==> config.mk <==
export PLATFORM = ihp-sg13g2
export DESIGN_NAME = pc_sequencer_flat
export DESIGN_NICKNAME = d
export VERILOG_FILES = /design/src/rtl/pc_sequencer_if.sv /design/src/rtl/pc_sequencer.sv /design/src/flat_wrapper.sv
export SDC_FILE = /design/constraint.sdc
export NUM_CORES = 1
export LEC_CHECK = 0
export ABC_AREA = 0
export BUFFER_PORTS_ARGS = -buffer_cell sg13g2_buf_2
export CORE_MARGIN = 24
export CORE_UTILIZATION = 54
export DETAILED_ROUTE_END_ITERATION = 7
export PLACE_DENSITY_LB_ADDON = 0.08
export SLEW_MARGIN = 40
export SYNTH_ARGS = -nofsm -noshare
export SYNTH_HDL_FRONTEND = slang
export SYNTH_SLANG_ARGS = --single-unit
==> constraint.sdc <==
create_clock -name clk -period 1.5 [get_ports clk]
set_input_delay 0.225 -clock clk [delete_from_list [all_inputs] [get_ports clk]]
set_output_delay 0.225 -clock clk [all_outputs]
set_load 0.05 [all_outputs]
==> src/rtl/pc_sequencer_if.sv <==
// Fetch/redirect bundle between control decode, the PC sequencer and the instruction memory port.
// master is the sequencer side; slave is the decode/imem environment that drives it.
interface pc_sequencer_if #(
    parameter int XLEN = 32
);
    logic            pcMux;
    logic [XLEN-1:0] branch_target;
    logic            jump;
    logic [XLEN-1:0] jump_target;
    logic            stall;
    logic            imem_ready;
    logic            imem_req;
    logic [XLEN-1:0] imem_addr;
    logic [XLEN-1:0] pc;
    logic [XLEN-1:0] pc_plus4;
    logic            flush;
    logic            misalign;

    modport master (
        input  pcMux, branch_target, jump, jump_target, stall, imem_ready,
        output imem_req, imem_addr, pc, pc_plus4, flush, misalign
    );

    modport slave (
        output pcMux, branch_target, jump, jump_target, stall, imem_ready,
        input  imem_req, imem_addr, pc, pc_plus4, flush, misalign
    );
endinterface

==> src/rtl/pc_sequencer.sv <==
// Program counter owner: sequences fetch against a req/ready imem, applies branch/jump
// redirects (deferred while imem is busy) and follows each redirect with a timed flush.
module pc_sequencer #(
    parameter int              XLEN         = 32,
    parameter logic [XLEN-1:0] RESET_PC     = '0,
    parameter int              FLUSH_CYCLES = 2
) (
    input  logic           clk,
    input  logic           reset,
    pc_sequencer_if.master bus
);
    typedef enum logic [1:0] {IDLE, RUN, FLUSH} state_t;

    localparam logic [3:0] FLUSH_INIT = 4'(FLUSH_CYCLES);

    state_t          r_state;
    state_t          w_stateNext;
    logic [XLEN-1:0] r_pc;
    logic [XLEN-1:0] w_pcNext;
    logic            r_pending;
    logic            w_pendingNext;
    logic [XLEN-1:0] r_pendingTarget;
    logic [XLEN-1:0] w_pendingTargetNext;
    logic [3:0]      r_flushCnt;
    logic [3:0]      w_flushCntNext;
    logic            r_misalign;
    logic            w_misalignNext;

    logic            w_redirectReq;
    logic            w_haveRedirect;
    logic [XLEN-1:0] w_rawTarget;
    logic [XLEN-1:0] w_target;

    // A fresh redirect always beats a deferred one, so the last request wins.
    assign w_redirectReq  = bus.pcMux | bus.jump;
    assign w_haveRedirect = w_redirectReq | r_pending;
    assign w_rawTarget    = bus.jump ? bus.jump_target : bus.branch_target;
    assign w_target       = w_redirectReq ? {w_rawTarget[XLEN-1:2], 2'b00} : r_pendingTarget;

    always_ff @(posedge clk) begin
        if (reset) begin
            r_state         <= IDLE;
            r_pc            <= RESET_PC;
            r_pending       <= 1'b0;
            r_pendingTarget <= '0;
            r_flushCnt      <= '0;
            r_misalign      <= 1'b0;
        end else begin
            r_state         <= w_stateNext;
            r_pc            <= w_pcNext;
            r_pending       <= w_pendingNext;
            r_pendingTarget <= w_pendingTargetNext;
            r_flushCnt      <= w_flushCntNext;
            r_misalign      <= w_misalignNext;
        end
    end

    always_comb begin
        w_stateNext         = r_state;
        w_pcNext            = r_pc;
        w_pendingNext       = r_pending;
        w_pendingTargetNext = r_pendingTarget;
        w_flushCntNext      = r_flushCnt;
        w_misalignNext      = r_misalign;

        case (r_state)
            IDLE: begin
                w_stateNext = RUN;
            end
            RUN, FLUSH: begin
                if (r_state == FLUSH) begin
                    if (r_flushCnt <= 4'd1) begin
                        w_stateNext = RUN;
                    end else begin
                        w_flushCntNext = r_flushCnt - 4'd1;
                    end
                end

                if (w_redirectReq && (w_rawTarget[1:0] != 2'b00)) begin
                    w_misalignNext = 1'b1;
                end

                // imem_req is always high here, so the PC may only move on an accepted fetch.
                if (w_haveRedirect) begin
                    if (bus.imem_ready) begin
                        w_pcNext       = w_target;
                        w_stateNext    = FLUSH;
                        w_flushCntNext = FLUSH_INIT;
                        w_pendingNext  = 1'b0;
                    end else begin
                        w_pendingNext       = 1'b1;
                        w_pendingTargetNext = w_target;
                    end
                end else if (!bus.stall && bus.imem_ready) begin
                    w_pcNext = r_pc + XLEN'(4);
                end
            end
            default: begin
                w_stateNext = IDLE;
            end
        endcase
    end

    always_comb begin
        bus.imem_req  = (r_state != IDLE);
        bus.flush     = (r_state == FLUSH);
        bus.misalign  = r_misalign;
        bus.pc        = r_pc;
        bus.imem_addr = r_pc;
        bus.pc_plus4  = r_pc + XLEN'(4);
    end
endmodule

==> src/flat_wrapper.sv <==
// flat-port wrapper written by rule: the top's interface ports become plain ports
module pc_sequencer_flat 
#(
    parameter int              XLEN         = 32,
    parameter logic [XLEN-1:0] RESET_PC     = '0,
    parameter int              FLUSH_CYCLES = 2
)
  (clk, reset, bus_pcMux, bus_branch_target, bus_jump, bus_jump_target, bus_stall, bus_imem_ready, bus_imem_req, bus_imem_addr, bus_pc, bus_pc_plus4, bus_flush, bus_misalign);
  pc_sequencer_if #(.XLEN(XLEN)) bus_i ();
  input  logic clk;
  input  logic reset;
  input wire logic [$bits(bus_i.pcMux)-1:0] bus_pcMux;
  input wire logic [$bits(bus_i.branch_target)-1:0] bus_branch_target;
  input wire logic [$bits(bus_i.jump)-1:0] bus_jump;
  input wire logic [$bits(bus_i.jump_target)-1:0] bus_jump_target;
  input wire logic [$bits(bus_i.stall)-1:0] bus_stall;
  input wire logic [$bits(bus_i.imem_ready)-1:0] bus_imem_ready;
  output wire logic [$bits(bus_i.imem_req)-1:0] bus_imem_req;
  output wire logic [$bits(bus_i.imem_addr)-1:0] bus_imem_addr;
  output wire logic [$bits(bus_i.pc)-1:0] bus_pc;
  output wire logic [$bits(bus_i.pc_plus4)-1:0] bus_pc_plus4;
  output wire logic [$bits(bus_i.flush)-1:0] bus_flush;
  output wire logic [$bits(bus_i.misalign)-1:0] bus_misalign;
  assign bus_i.pcMux = bus_pcMux;
  assign bus_i.branch_target = bus_branch_target;
  assign bus_i.jump = bus_jump;
  assign bus_i.jump_target = bus_jump_target;
  assign bus_i.stall = bus_stall;
  assign bus_i.imem_ready = bus_imem_ready;
  assign bus_imem_req = bus_i.imem_req;
  assign bus_imem_addr = bus_i.imem_addr;
  assign bus_pc = bus_i.pc;
  assign bus_pc_plus4 = bus_i.pc_plus4;
  assign bus_flush = bus_i.flush;
  assign bus_misalign = bus_i.misalign;
  pc_sequencer #(.XLEN(XLEN), .RESET_PC(RESET_PC), .FLUSH_CYCLES(FLUSH_CYCLES)) u_core (.clk(clk), .reset(reset), .bus(bus_i));
endmodule
* After elaboration in Yosys (flattened, before gate mapping)
Index checks and enable logic that the tools add are counted.
** Word-level totals
- Bits of input ports :: 70
- Output and inout port bits :: 99
- Flip-flop bits (word level) :: 72
** Operators by class
- Multiplexer cells :: 15
- Add/sub/neg operators :: 2
- Order comparisons :: 1
- Reductions and logical operators :: 12
- Equality and inequality tests :: 3
- Bitwise gates (word level) :: 3
** Operators by type and width (count)
- $mux 32 :: 5
- $add 32x3->32 const B :: 1
- $mux 4 :: 4
- $mux 2 :: 4
- $reduce_and 3->1 :: 2
- $reduce_bool 2->1 :: 3
- $le 4x1->1 const B :: 1
- $pmux 2 s2 :: 1
- $reduce_and 2->1 :: 2
- $sub 4x1->4 const B :: 1
- $eq 2x1->1 const B :: 1
- $eq 2x2->1 const B :: 1
- $logic_and 1x1->1 :: 2
- $logic_not 2->1 :: 1
- $ne 2x2->1 const B :: 1
- $or 1x1->1 :: 2
- $reduce_or 2->1 :: 1
- $logic_not 1->1 :: 1
- $mux 1 :: 1
- $not 1->1 :: 1

* Depth between registers and ports, before layout
Gate-level depths: netlist of run 1.
- Depth after elaboration :: 6
- Mapped depth :: 9

* Worst setup path before layout of run 1
OpenSTA, ideal clock, no wires.
- Path kind :: register -> output
- Start point :: reg u_core.r_pc[3], in the netlist u_core.bus.imem_addr[3]
- End point :: out bus_pc_plus4[27]
- Slack :: -0.311 ns
- Buffers on the path :: 3
- Arrival :: 1.586 ns
- Data required time :: 1.275 ns
- Stages on the path, launching flop included :: 9
- Path through :: dfrbpq_1 buf_8 nand4_1 nor4_2 buf_8 nand3_1 buf_1 nor2_1 xor2_1
** Between the ends
- Cells in the longest elaborated chain, start to end :: 1
** Ends and longest elaborated chain
- from (decl) :: RTL line pc_sequencer.sv:18 : logic [XLEN-1:0] r_pc;
- from (signal assigned) :: RTL line pc_sequencer.sv:50 : r_pc <= w_pcNext;
- $add 32x3->32 :: RTL line pc_sequencer.sv:110 : bus.pc_plus4 = r_pc + XLEN'(4);
- to (decl) :: RTL line flat_wrapper.sv:21 : output wire logic [$bits(bus_i.pc_plus4)-1:0] bus_pc_plus4;
No other way between the ends.

* Worst setup path after layout of run 1
- Start point :: reg u_core.r_pc[5], in the netlist u_core.bus.imem_addr[5]
- End point :: out bus_pc_plus4[18]
Same word-level chain as after synthesis.

==> reports/qor.yml, run 1 <==
drv_fanout: 1
drc: 0
die_h_um: 180.6
ys_types: 31
synthTopCellsByArea: "dfrbpq_1 (37%), a21oi_1 (7.5%), mux2_1 (6.9%)"
synth_top_area_share: 0.3715
start_util: 0.5577
period_minus_slack_ns: 1.772
avgSynthCellArea_sq_um: 13.80
finalCritPeriodShare: 1.181
synth_common_cells: "a21oi_1 (78), nand2_1 (78), buf_1 (73)"
crit_path_max_fanout: 5
power.density_nw_per_um2: 408.4
wl_metal2_um: 13490
route.vias.total: 5817
cts_tree: "done"
fin_nets: 1055
timing.fmax_mhz: 564.4
power_leakage_nw: 349.1
rsz0062_at_grt: "yes"
final-max-slew-violation-count: 0
violations: "max-fanout violations, negative setup slack"
r2r_start: "u_core.bus.imem_addr[5]$_SDFFE_PP0P_"
internal_power_mw: 3.954
whs_path_depth: 4
arrival_ns: 1.55
synth.yosys.seq_area_share: 0.3715
dr.pass1.iters: 5
grt-ovfl-total: 0
clock_latency_ns: 0.34
wl_um: 26860
ios: 169
min-delay-start: "bus_imem_ready"
core_sq_um: 17030
fp-row-count: 34
tapCellCount: 0
sw_frac_of_total: 0.2417
grt_first_pass_wirelength_um: 40380
hold_ws_ns: 0.1792
drt_iter0_markers: 411
route.metal3.wl_um: 12120
fin_util: 0.7500
hold-path-endpoint: "u_core.r_state[0]$_SDFF_PP0_"
yosysWarningCount: 1
final_cells: 998
clkTransAtPathRegs_ns: 0.04
synth_top_area_cell: "dfrbpq_1"
synth-seq-cells: 72
final_antenna_net_count: 0
comb_power_share: 0.188
clock_path_buffers: 2
antenna_found_initial: 0
timing.rr.end: "u_core.bus.imem_addr[17]$_SDFFE_PP0P_"
drive_gt1_frac: 0.2515
regToRegSetupSlack_ns: 0.09
hp-class: "input port to flop"
clock_tree.root_cell: "buf_4"
outcome: "finished with violations"
io_buffer_count: 168
wl_per_cell_um: 26.91
diodes: 0
max_slew_margin: 0.8297
placed_cells: 935
clkSinkCount: 72
grt_pass1_vias: 5730
worst_pin_slew_ns: 0.4270
h-tree-depth: 4
power_frac_clock: 0.280
hold_viol: 0
path_class: "flop to output port"
via_per_inst: 5.829
yosys_most_used_dff: "dfrbpq_1"
endpoint_kind: "output port"
cp.required_ns: 1.27
p_seq_frac: 0.532
place_congestion: 0.5564
setup_viol: 25
die-area_sq_um: 32620
grt_max_degree: 17
ir_worst_vdd_v: 0.009536
areaGrowthSynthToFinish_pct: 34.49
timing.final.ws_setup_ns: -0.2718
cts_hold_buf: 0
cts_made_buffers: 17
post-place-ws_ns: 0.05311
synth_area_sq_um: 9495
grt_usage: 0.1073
worstSetupStartpointType: "flop"
hpwlAfterDp_um: 21450
drv_cap: 0
rr_worst_depth: 11
fin_skew_ns: 0.006650
wl_metal4_um: 1228
netlist_instances: 688
power.switching_mw: 1.260
dieWidth_um: 180.6
-- routing by layer --
layer | GRT usage | share of wire | up-vias
Metal2 | 0.2657 | 0.50 | 2655
Metal4 | 0.0004058 | 0.046 | 2
Metal1 | - | - | 2916
Metal3 | 0.1732 | 0.45 | 244
Metal5 | 0 | 0.00052 | -
-- logic make-up (layout without fill, tap and decap cells) --
group | after synthesis | after routing | synth area share
other cells | 1 | 72 | 0.0007645
mux | 36 | 36 | 0.06880
buf+inv | 115 | 354 | 0.09441
xor+xnor | 32 | 32 | 0.04892
flops | 72 | 72 | 0.3715
compound gates | 157 | 157 | 0.1591
simple gates | 275 | 275 | 0.2565
-- power by group through the flow --
stage                     sequential, mW  combinational, mW  clock, mW
after global placement              2.80              0.909          0
after CTS                           2.77              0.960       1.48
after floorplan                     2.87              0.560          0
after global routing                2.78               1.05       1.56
final                               2.78              0.979       1.46
after detailed placement            2.80              0.926          0
-- worst max path at each step --
stage,endpoint,slack (ns),startpoint,depth (start not counted)
floorplan,bus_pc_plus4[27],-0.14,u_core.bus.imem_addr[9]$_SDFFE_PP0P_,8
global placement,u_core.bus.imem_addr[22]$_SDFFE_PP0P_,0.12,bus_jump,7
detailed placement,u_core.bus.imem_addr[24]$_SDFFE_PP0P_,0.05,bus_jump,8
CTS,bus_pc_plus4[18],-0.26,u_core.bus.imem_addr[5]$_SDFFE_PP0P_,7
global route,bus_pc_plus4[27],-0.37,u_core.bus.imem_addr[5]$_SDFFE_PP0P_,8
finish,bus_pc_plus4[18],-0.27,u_core.bus.imem_addr[5]$_SDFFE_PP0P_,7
-- what timing repair did --
action	in CTS	in global routing
pin swaps	15	17
gates resized for setup	45	27
setup endpoints to repair	26	32
endpoints found under the hold margin	0	0
setup buffers	20	19
-- layout make-up --
type | count | area [sq um]
tie | 72 | 522.5
multi-input combinational | 500 | 5129
timing repair buffer | 302 | 2963
fill | 814 | 4257
sequential | 72 | 3560
clock inverter | 8 | 43.55
inverter | 20 | 108.9
clock buffer | 24 | 442.7
-- layout by cell type (no fill, tap or decap), drive strengths merged --
cell,n
and4,2
tiehi,72
buf,326
dfrbpq,72
inv,28
nor2,55
nand3,19
nor2b,8
or3,3
a21o,9
nand3b,6
or4,4
nand4,8
xnor2,21
a21oi,78
xor2,11
mux2,36
nor3,19
o21ai,44
nor4,20
a22oi,24
and2,36
or2,4
and3,2
a221oi,2
nand2b,11
nand2,78
-- sequential cells by signal (all words and copies together), names as in the netlist --
name and cells:
u_core.bus.imem_addr 32, u_core.r_pending 1, u_core.bus.misalign 1, u_core.r_pendingTarget 32
u_core.r_state 2, u_core.r_flushCnt 4
-- stage by stage --
| stage | power [mW] | setup TNS [ns] | instance area (sq um) |
|---|---|---|---|
| final | 5.215 | -4.499 | 12770 |
| after global routing | 5.395 | -6.893 | 12770 |
| after CTS | 5.212 | -4.755 | 12540 |
| after detailed placement | 3.729 | 0 | 11620 |
| after global placement | 3.707 | 0 | 11620 |
| after floorplan | 3.425 | -1.827 | 10150 |
-- worst max-delay path, stage by stage (launching register included) --
cell and delay, ns:
dfrbpq_2 0.19, nand4_1 0.19, nor4_2 0.12, buf_2 0.14
buf_2 0.11, nand4_1 0.17, xnor2_1 0.17, buf_8 0.12
No activity file was read; power rests on OpenSTA's default activity.
==> run 2: changes to the inputs <==
CORE_ASPECT_RATIO = 0.5   (was default)
CORE_MARGIN = 20   (was 24)
==> run 2 against run 1 <==
  * Clock power grew 64%
  * Via count grew 1.3%
  * Highest routed layer unchanged
  * Non-clock buffer count grew 31
  * The flow still finishes with violations (max-fanout violations, negative setup slack)
  * Worst setup slack lost 0.032 ns
  * First-iteration DRC count grew 12%
  * Sequential power is essentially flat
  * Largest power group unchanged
  * Clock-buffer cell count shrank 1
  * Largest cell class unchanged
  * Cell area grew 5.2%
  * Fmax shrank 1.8%
==> reports/qor.yml, run 2 (synthesis results as in run 1) <==
cts_made_buffers: 17  # unchanged
die_h_um: 133.8  # -26%
layout_commonest_cell: "buf_2"
path_class: "flop to output port"
timing.fmax_mhz: 554.4  # -1.8%
outcome: "finished with violations"
clock_latency_ns: 0.30  # -0.04 ns
clkTransAtPathRegs_ns: 0.03  # about the same
max_slew_margin: 0.8722  # +0.04249
route.vias.total: 5893  # +1.3%
violations: "max-fanout violations, negative setup slack"
via_per_inst: 5.732  # -1.6%
final_cells: 1028  # +3.0%
crit_start: "u_core.bus.imem_addr[3]$_SDFFE_PP0P_"
cts_hold_buf: 0  # unchanged
slowest_stage: "or4_1"
io_buffer_count: 168  # unchanged
clock_tree.root_cell: "buf_8"
total_power_mw: 6.187  # +19%
layout_common_cells: "buf_2 (161), buf_1 (137), a21oi_1 (78), nand2_1 (74), tiehi (72)"
endpoint_kind: "output port"
crit_path_max_fanout: 3  # -2
hold_viol: 0  # unchanged
dieWidth_um: 227.5  # +26%
h-tree-depth: 4  # unchanged
drv_cap: 0  # unchanged
ios: 169  # unchanged
drc: 0  # unchanged
placed_cells: 951  # +1.7%
r2r_start: "u_core.bus.imem_addr[3]$_SDFFE_PP0P_"
crit_chain: "nand4_1 -> buf_2 -> buf_1 -> or4_1 -> nor4_2 -> buf_2 -> xor2_1 -> buf_8"
hpwlAfterDp_um: 20880  # -2.6%
grt-ovfl-total: 0  # unchanged
place_congestion: 0.5448  # -2.1%
clkSinkCount: 72  # unchanged
tapCellCount: 0  # unchanged
fin_nets: 1086  # +2.9%
hp-class: "input port to flop"
die-area_sq_um: 30430  # -6.7%
worst_pin_slew_ns: 0.3205  # -0.1065 ns
fin_util: 0.7911  # +0.04113
cp.required_ns: 1.27  # about the same
wl_um: 27500  # +2.4%
arrival_ns: 1.58  # +0.03 ns
setup_viol: 26  # +4.0%
antenna_found_initial: 0  # unchanged
fin_skew_ns: 0.01300  # +0.006353 ns
finalCritPeriodShare: 1.203  # +0.02139
final_antenna_net_count: 0  # unchanged
cts_tree: "done"
period_minus_slack_ns: 1.804  # +0.03208 ns
wl_metal2_um: 13290  # -1.5%
worstSetupStartpointType: "flop"
grt_max_degree: 17  # unchanged
min-delay-start: "bus_jump_target[0]"
grt_usage: 0.1166  # +0.009344
final-max-slew-violation-count: 0  # unchanged
cpPeakStageDelay_ns: 0.20  # about the same
power.density_nw_per_um2: 460.5  # +13%
drive_gt1_frac: 0.2519  # +0.0004425
dr.pass1.iters: 5  # unchanged
rsz0062_at_grt: "yes"
core_sq_um: 16980  # -0.26%
drt_iter0_markers: 461  # +12%
route.metal3.wl_um: 12680  # +4.6%
grt_first_pass_wirelength_um: 40250  # -0.34%
wl_metal4_um: 1534  # +25%
ir_worst_vdd_v: 0.01221  # +28%
drv_fanout: 1  # unchanged
start_util: 0.5591  # +0.001430
cp_common_cell: "buf_2"
fp-row-count: 24  # -29%
diodes: 0  # unchanged
power_leakage_nw: 330.8  # -5.2%
grt_pass1_vias: 5712  # -0.31%
clock_path_buffers: 2  # unchanged
wl_per_cell_um: 26.75  # -0.58%
timing.final.ws_setup_ns: -0.3038  # -0.03208 ns
areaGrowthSynthToFinish_pct: 41.51
fin_setup_tns_ns: -4.450  # +0.04971 ns
[run 2: changes by cell type in the layout (fill, tap and decap cells not counted), sizes merged]
cell	previous run	this run
buf	326	356
[run 2: critical path, delay by kind of cell, from the launching register on]
family	cells	cell delay (ns)
simple gates	3	0.50
buf+inv	4	0.44
flops	1	0.18
xor+xnor	1	0.17
[run 2: power by group]
part	switching, mW	internal (mW)
clock network	0.740	1.66
logic	0.645	0.369
registers	0.0474	2.73
[run 2: per-stage QoR]
stage | instance area (sq um) | hold slack, ns | worst slack (ns)
after floorplan | 10150 | 0.2549 | -0.1439
after global placement | 11730 | 0.2685 | 0.03577
after detailed placement | 11730 | 0.2663 | -0.06022
after CTS | 13120 | 0.2050 | -0.2797
after global routing | 13440 | 0.2039 | -0.4127
final | 13440 | 0.2156 | -0.3038
[run 2: repair_timing]
item | in CTS | in global routing
resized for setup | 49 | 32
pin swaps | 15 | 17
setup buffers | 32 | 16
endpoints found under the setup margin | 24 | 50
endpoints found under the hold margin | 0 | 0
[run 2: final cells by class]
cell class | count | area (sq um)
Clock inverter | 8 | 43.55
Sequential cell | 72 | 3560
Timing Repair Buffer | 333 | 3279
Multi-Input combinational cell | 500 | 5129
Inverter | 20 | 108.9
Tie cell | 72 | 522.5
Fill cell | 725 | 3547
Clock buffer | 23 | 792.9
[run 2: per-layer routing]
metal	share of wire	track usage
Metal5	0.000073	0
Metal4	0.056	0.001337
Metal3	0.46	0.1968
Metal2	0.48	0.2783
[run 2: worst paths after layout]
path                                                               end  slack, ns  depth (start not counted)
worst max register to register   u_core.bus.imem_addr[26]$_SDFFE_PP0P_      -0.26                         16
worst max-delay path                                  bus_pc_plus4[26]      -0.30                          8
worst min register to register  u_core.r_pendingTarget[0]$_SDFFE_PP0P_       0.27                          1
worst min-delay path                  u_core.bus.misalign$_SDFFE_PP0P_       0.22                          5
==> run 3: changes to the inputs <==
CORE_UTILIZATION = 59   (was 54)
clock period = 2.3 ns   (was 1.5 ns; I/O delays follow)
==> run 3 against run 2 <==
  * Register-to-register slack better by 0.70 ns
  * First-iteration DRC count is 27% lower
  * Clock-buffer cell count is 6 lower
  * Critical endpoint is now bus_pc_plus4[29]
  * The run ends with max-fanout violations unresolved
  * Worst setup slack better by 0.47 ns
  * Critical path type unchanged
  * Sequential cell count stayed put
  * Via count is 8.3% lower
  * Sequential power is 35% lower
==> reports/qor.yml, run 3 (synthesis results as in run 1) <==
rr_worst_depth: 8  # -8
hold_viol: 0  # unchanged
tapCellCount: 0  # unchanged
grt_usage: 0.1155  # -0.001138
rsz0062_at_grt: "no"
arrival_ns: 1.79  # +0.21 ns
fp-row-count: 23  # -4.2%
whs_path_depth: 1  # -4
wl_per_cell_um: 27.28  # +2.0%
wl_metal4_um: 698  # -54%
outcome: "finished with violations"
ir_worst_vdd_v: 0.005694  # -53%
power_leakage_nw: 298.3  # -9.8%
grt_max_degree: 17  # unchanged
drt_iter0_markers: 337  # -27%
cts_made_buffers: 17  # unchanged
grt_pass1_vias: 5407  # -5.3%
crit_buf_inv: 2  # -2
endpoint_kind: "output port"
grt_first_pass_wirelength_um: 37770  # -6.2%
multi_input_area_sq_um: 5064  # -1.3%
regToRegSetupSlack_ns: 0.44  # +0.70 ns
hp-class: "flop to flop"
post_cts.repair.setup_buffers: 0  # -100%
critical-path-top-delay-family: "simple AND/OR/NAND/NOR gates"
dieWidth_um: 219.4  # -3.6%
fin_util: 0.7783  # -0.01284
finalCritPeriodShare: 0.9283
max_slew_margin: 0.7184  # -0.1538
wl_um: 25370  # -7.8%
hold-path-endpoint: "u_core.r_pendingTarget[1]$_SDFFE_PP0P_"
worst_pin_slew_ns: 0.7061  # +0.3855 ns
wl_metal2_um: 12680  # -4.6%
clock_path_buffers: 2  # unchanged
fin_skew_ns: 0.01817  # +0.005166 ns
ios: 169  # unchanged
r2r_start: "u_core.r_state[1]$_SDFF_PP0_"
violations: "max-fanout violations"
clkTransAtPathRegs_ns: 0.03  # about the same
setup_viol: 0  # -100%
final_cells: 930  # -9.5%
die_h_um: 129.7  # -3.0%
core_sq_um: 15570  # -8.3%
route.vias.total: 5401  # -8.3%
route.metal3.wl_um: 11950  # -5.7%
die-area_sq_um: 28460  # -6.5%
cts_resized: 0  # -100%
grt-ovfl-total: 0  # unchanged
timing.fmax_mhz: 468.4
cp.required_ns: 1.96  # +0.69 ns
ff_latch_area_sq_um: 3527  # -0.92%
cpPeakStageDelay_ns: 0.28  # +0.08 ns
min-delay-start: "u_core.r_pendingTarget[1]$_SDFFE_PP0P_"
h-tree-depth: 4  # unchanged
crit_path_max_fanout: 7  # +4
cts_tree: "done"
final-max-slew-violation-count: 0  # unchanged
diodes: 0  # unchanged
fin_nets: 994  # -8.5%
fin_setup_tns_ns: 0  # +4.450 ns
antenna_found_initial: 0  # unchanged
cts_hold_buf: 0  # unchanged
clkSinkCount: 72  # unchanged
drive_gt1_frac: 0.2118  # -0.04012
timing.rr.end: "u_core.bus.imem_addr[11]$_SDFFE_PP0P_"
slowest_stage: "or4_1"
hpwlAfterDp_um: 20330  # -2.7%
n_fill_cell: 696  # -4.0%
drv_fanout: 1  # unchanged
areaGrowthSynthToFinish_pct: 27.59
period_minus_slack_ns: 2.135
post-place-ws_ns: 0.2916  # +0.3518 ns
crit_chain: "nand4_1 -> buf_1 -> or4_1 -> nor4_2 -> xnor2_1 -> buf_2"
placed_cells: 900  # -5.4%
io_buffer_count: 168  # unchanged
layout_common_cells: "buf_2 (171), nand2_1 (78), a21oi_1 (78), dfrbpq_1 (72), tiehi (72)"
drv_cap: 0  # unchanged
power.density_nw_per_um2: 324.1  # -30%
start_util: 0.6100  # +0.05090
place_congestion: 0.5652  # +3.7%
timing.final.ws_setup_ns: 0.1648  # +0.4687 ns
clock_latency_ns: 0.31  # about the same
path_class: "flop to output port"
via_per_inst: 5.808  # +1.3%
clock_tree.root_cell: "buf_8"
final_antenna_net_count: 0  # unchanged
worstSetupStartpointType: "flop"
layout_commonest_cell: "buf_2"
dr.pass1.iters: 5  # unchanged
drc: 0  # unchanged
[run 3: changes by cell type in the layout (fill, tap and decap cells not counted), moves of 10 or more]
cell	previous run	this run
dfrbpq_2	18	0
buf_1	137	67
buf_2	161	171
buf_4	11	1
buf_8	31	3
dfrbpq_1	54	72
[run 3: final cells by class]
cell class / count / area share
flip-flops and latches: 72 / 0.2911
clock buffers: 17 / 0.06185
repair buffers: 241 / 0.1733
inverters: 20 / 0.008986
tie cells: 72 / 0.04313
clock inverters: 8 / 0.003594
multi-input cells: 500 / 0.4180
[run 3: worst max path at each step]
stage	from	endpoint	slack [ns]	depth (start not counted)
after detailed placement	bus_jump	u_core.bus.imem_addr[11]$_SDFFE_PP0P_	0.29	9
after floorplan	u_core.bus.imem_addr[3]$_SDFFE_PP0P_	bus_pc_plus4[27]	0.37	8
after global routing	u_core.bus.imem_addr[5]$_SDFFE_PP0P_	bus_pc_plus4[29]	0.02	6
final	u_core.bus.imem_addr[5]$_SDFFE_PP0P_	bus_pc_plus4[29]	0.16	6
after global placement	bus_jump	u_core.bus.imem_addr[11]$_SDFFE_PP0P_	0.38	9
after CTS	u_core.bus.imem_addr[10]$_SDFFE_PP0P_	bus_pc_plus4[27]	0.04	6
[run 3: worst reg2reg max path, stage by stage, from the launching register on]
cell and delay, ns:
dfrbpq_1 0.17, buf_1 0.16, nand2b_1 0.18, a221oi_1 0.62, buf_4 0.30, buf_2 0.13, o21ai_1 0.06, nand3_1 0.07
o21ai_1 0.05
[run 3: metrics by stage]
step / instance area, sq um / power (mW) / hold WS [ns]
global route: 12110 / 4.025 / 0.2980
floorplan: 10010 / 2.225 / 0.2549
global placement: 11270 / 2.401 / 0.2648
CTS: 12060 / 3.926 / 0.2840
detailed placement: 11270 / 2.414 / 0.2676
finish: 12110 / 3.926 / 0.2845
[run 3: where the power goes]
part / internal [mW] / switching [mW] / total, mW
Combinational: 0.197 / 0.395 / 0.592
Clock: 1.05 / 0.465 / 1.52
Sequential: 1.78 / 0.0422 / 1.82
[run 3: per-layer routing]
layer,global-route usage,vias to the layer above,part of all wire
Metal2,0.2755,2469,0.50
Metal5,0,-,0.0014
Metal3,0.1949,145,0.47
Metal1,-,2781,-
Metal4,0,6,0.028
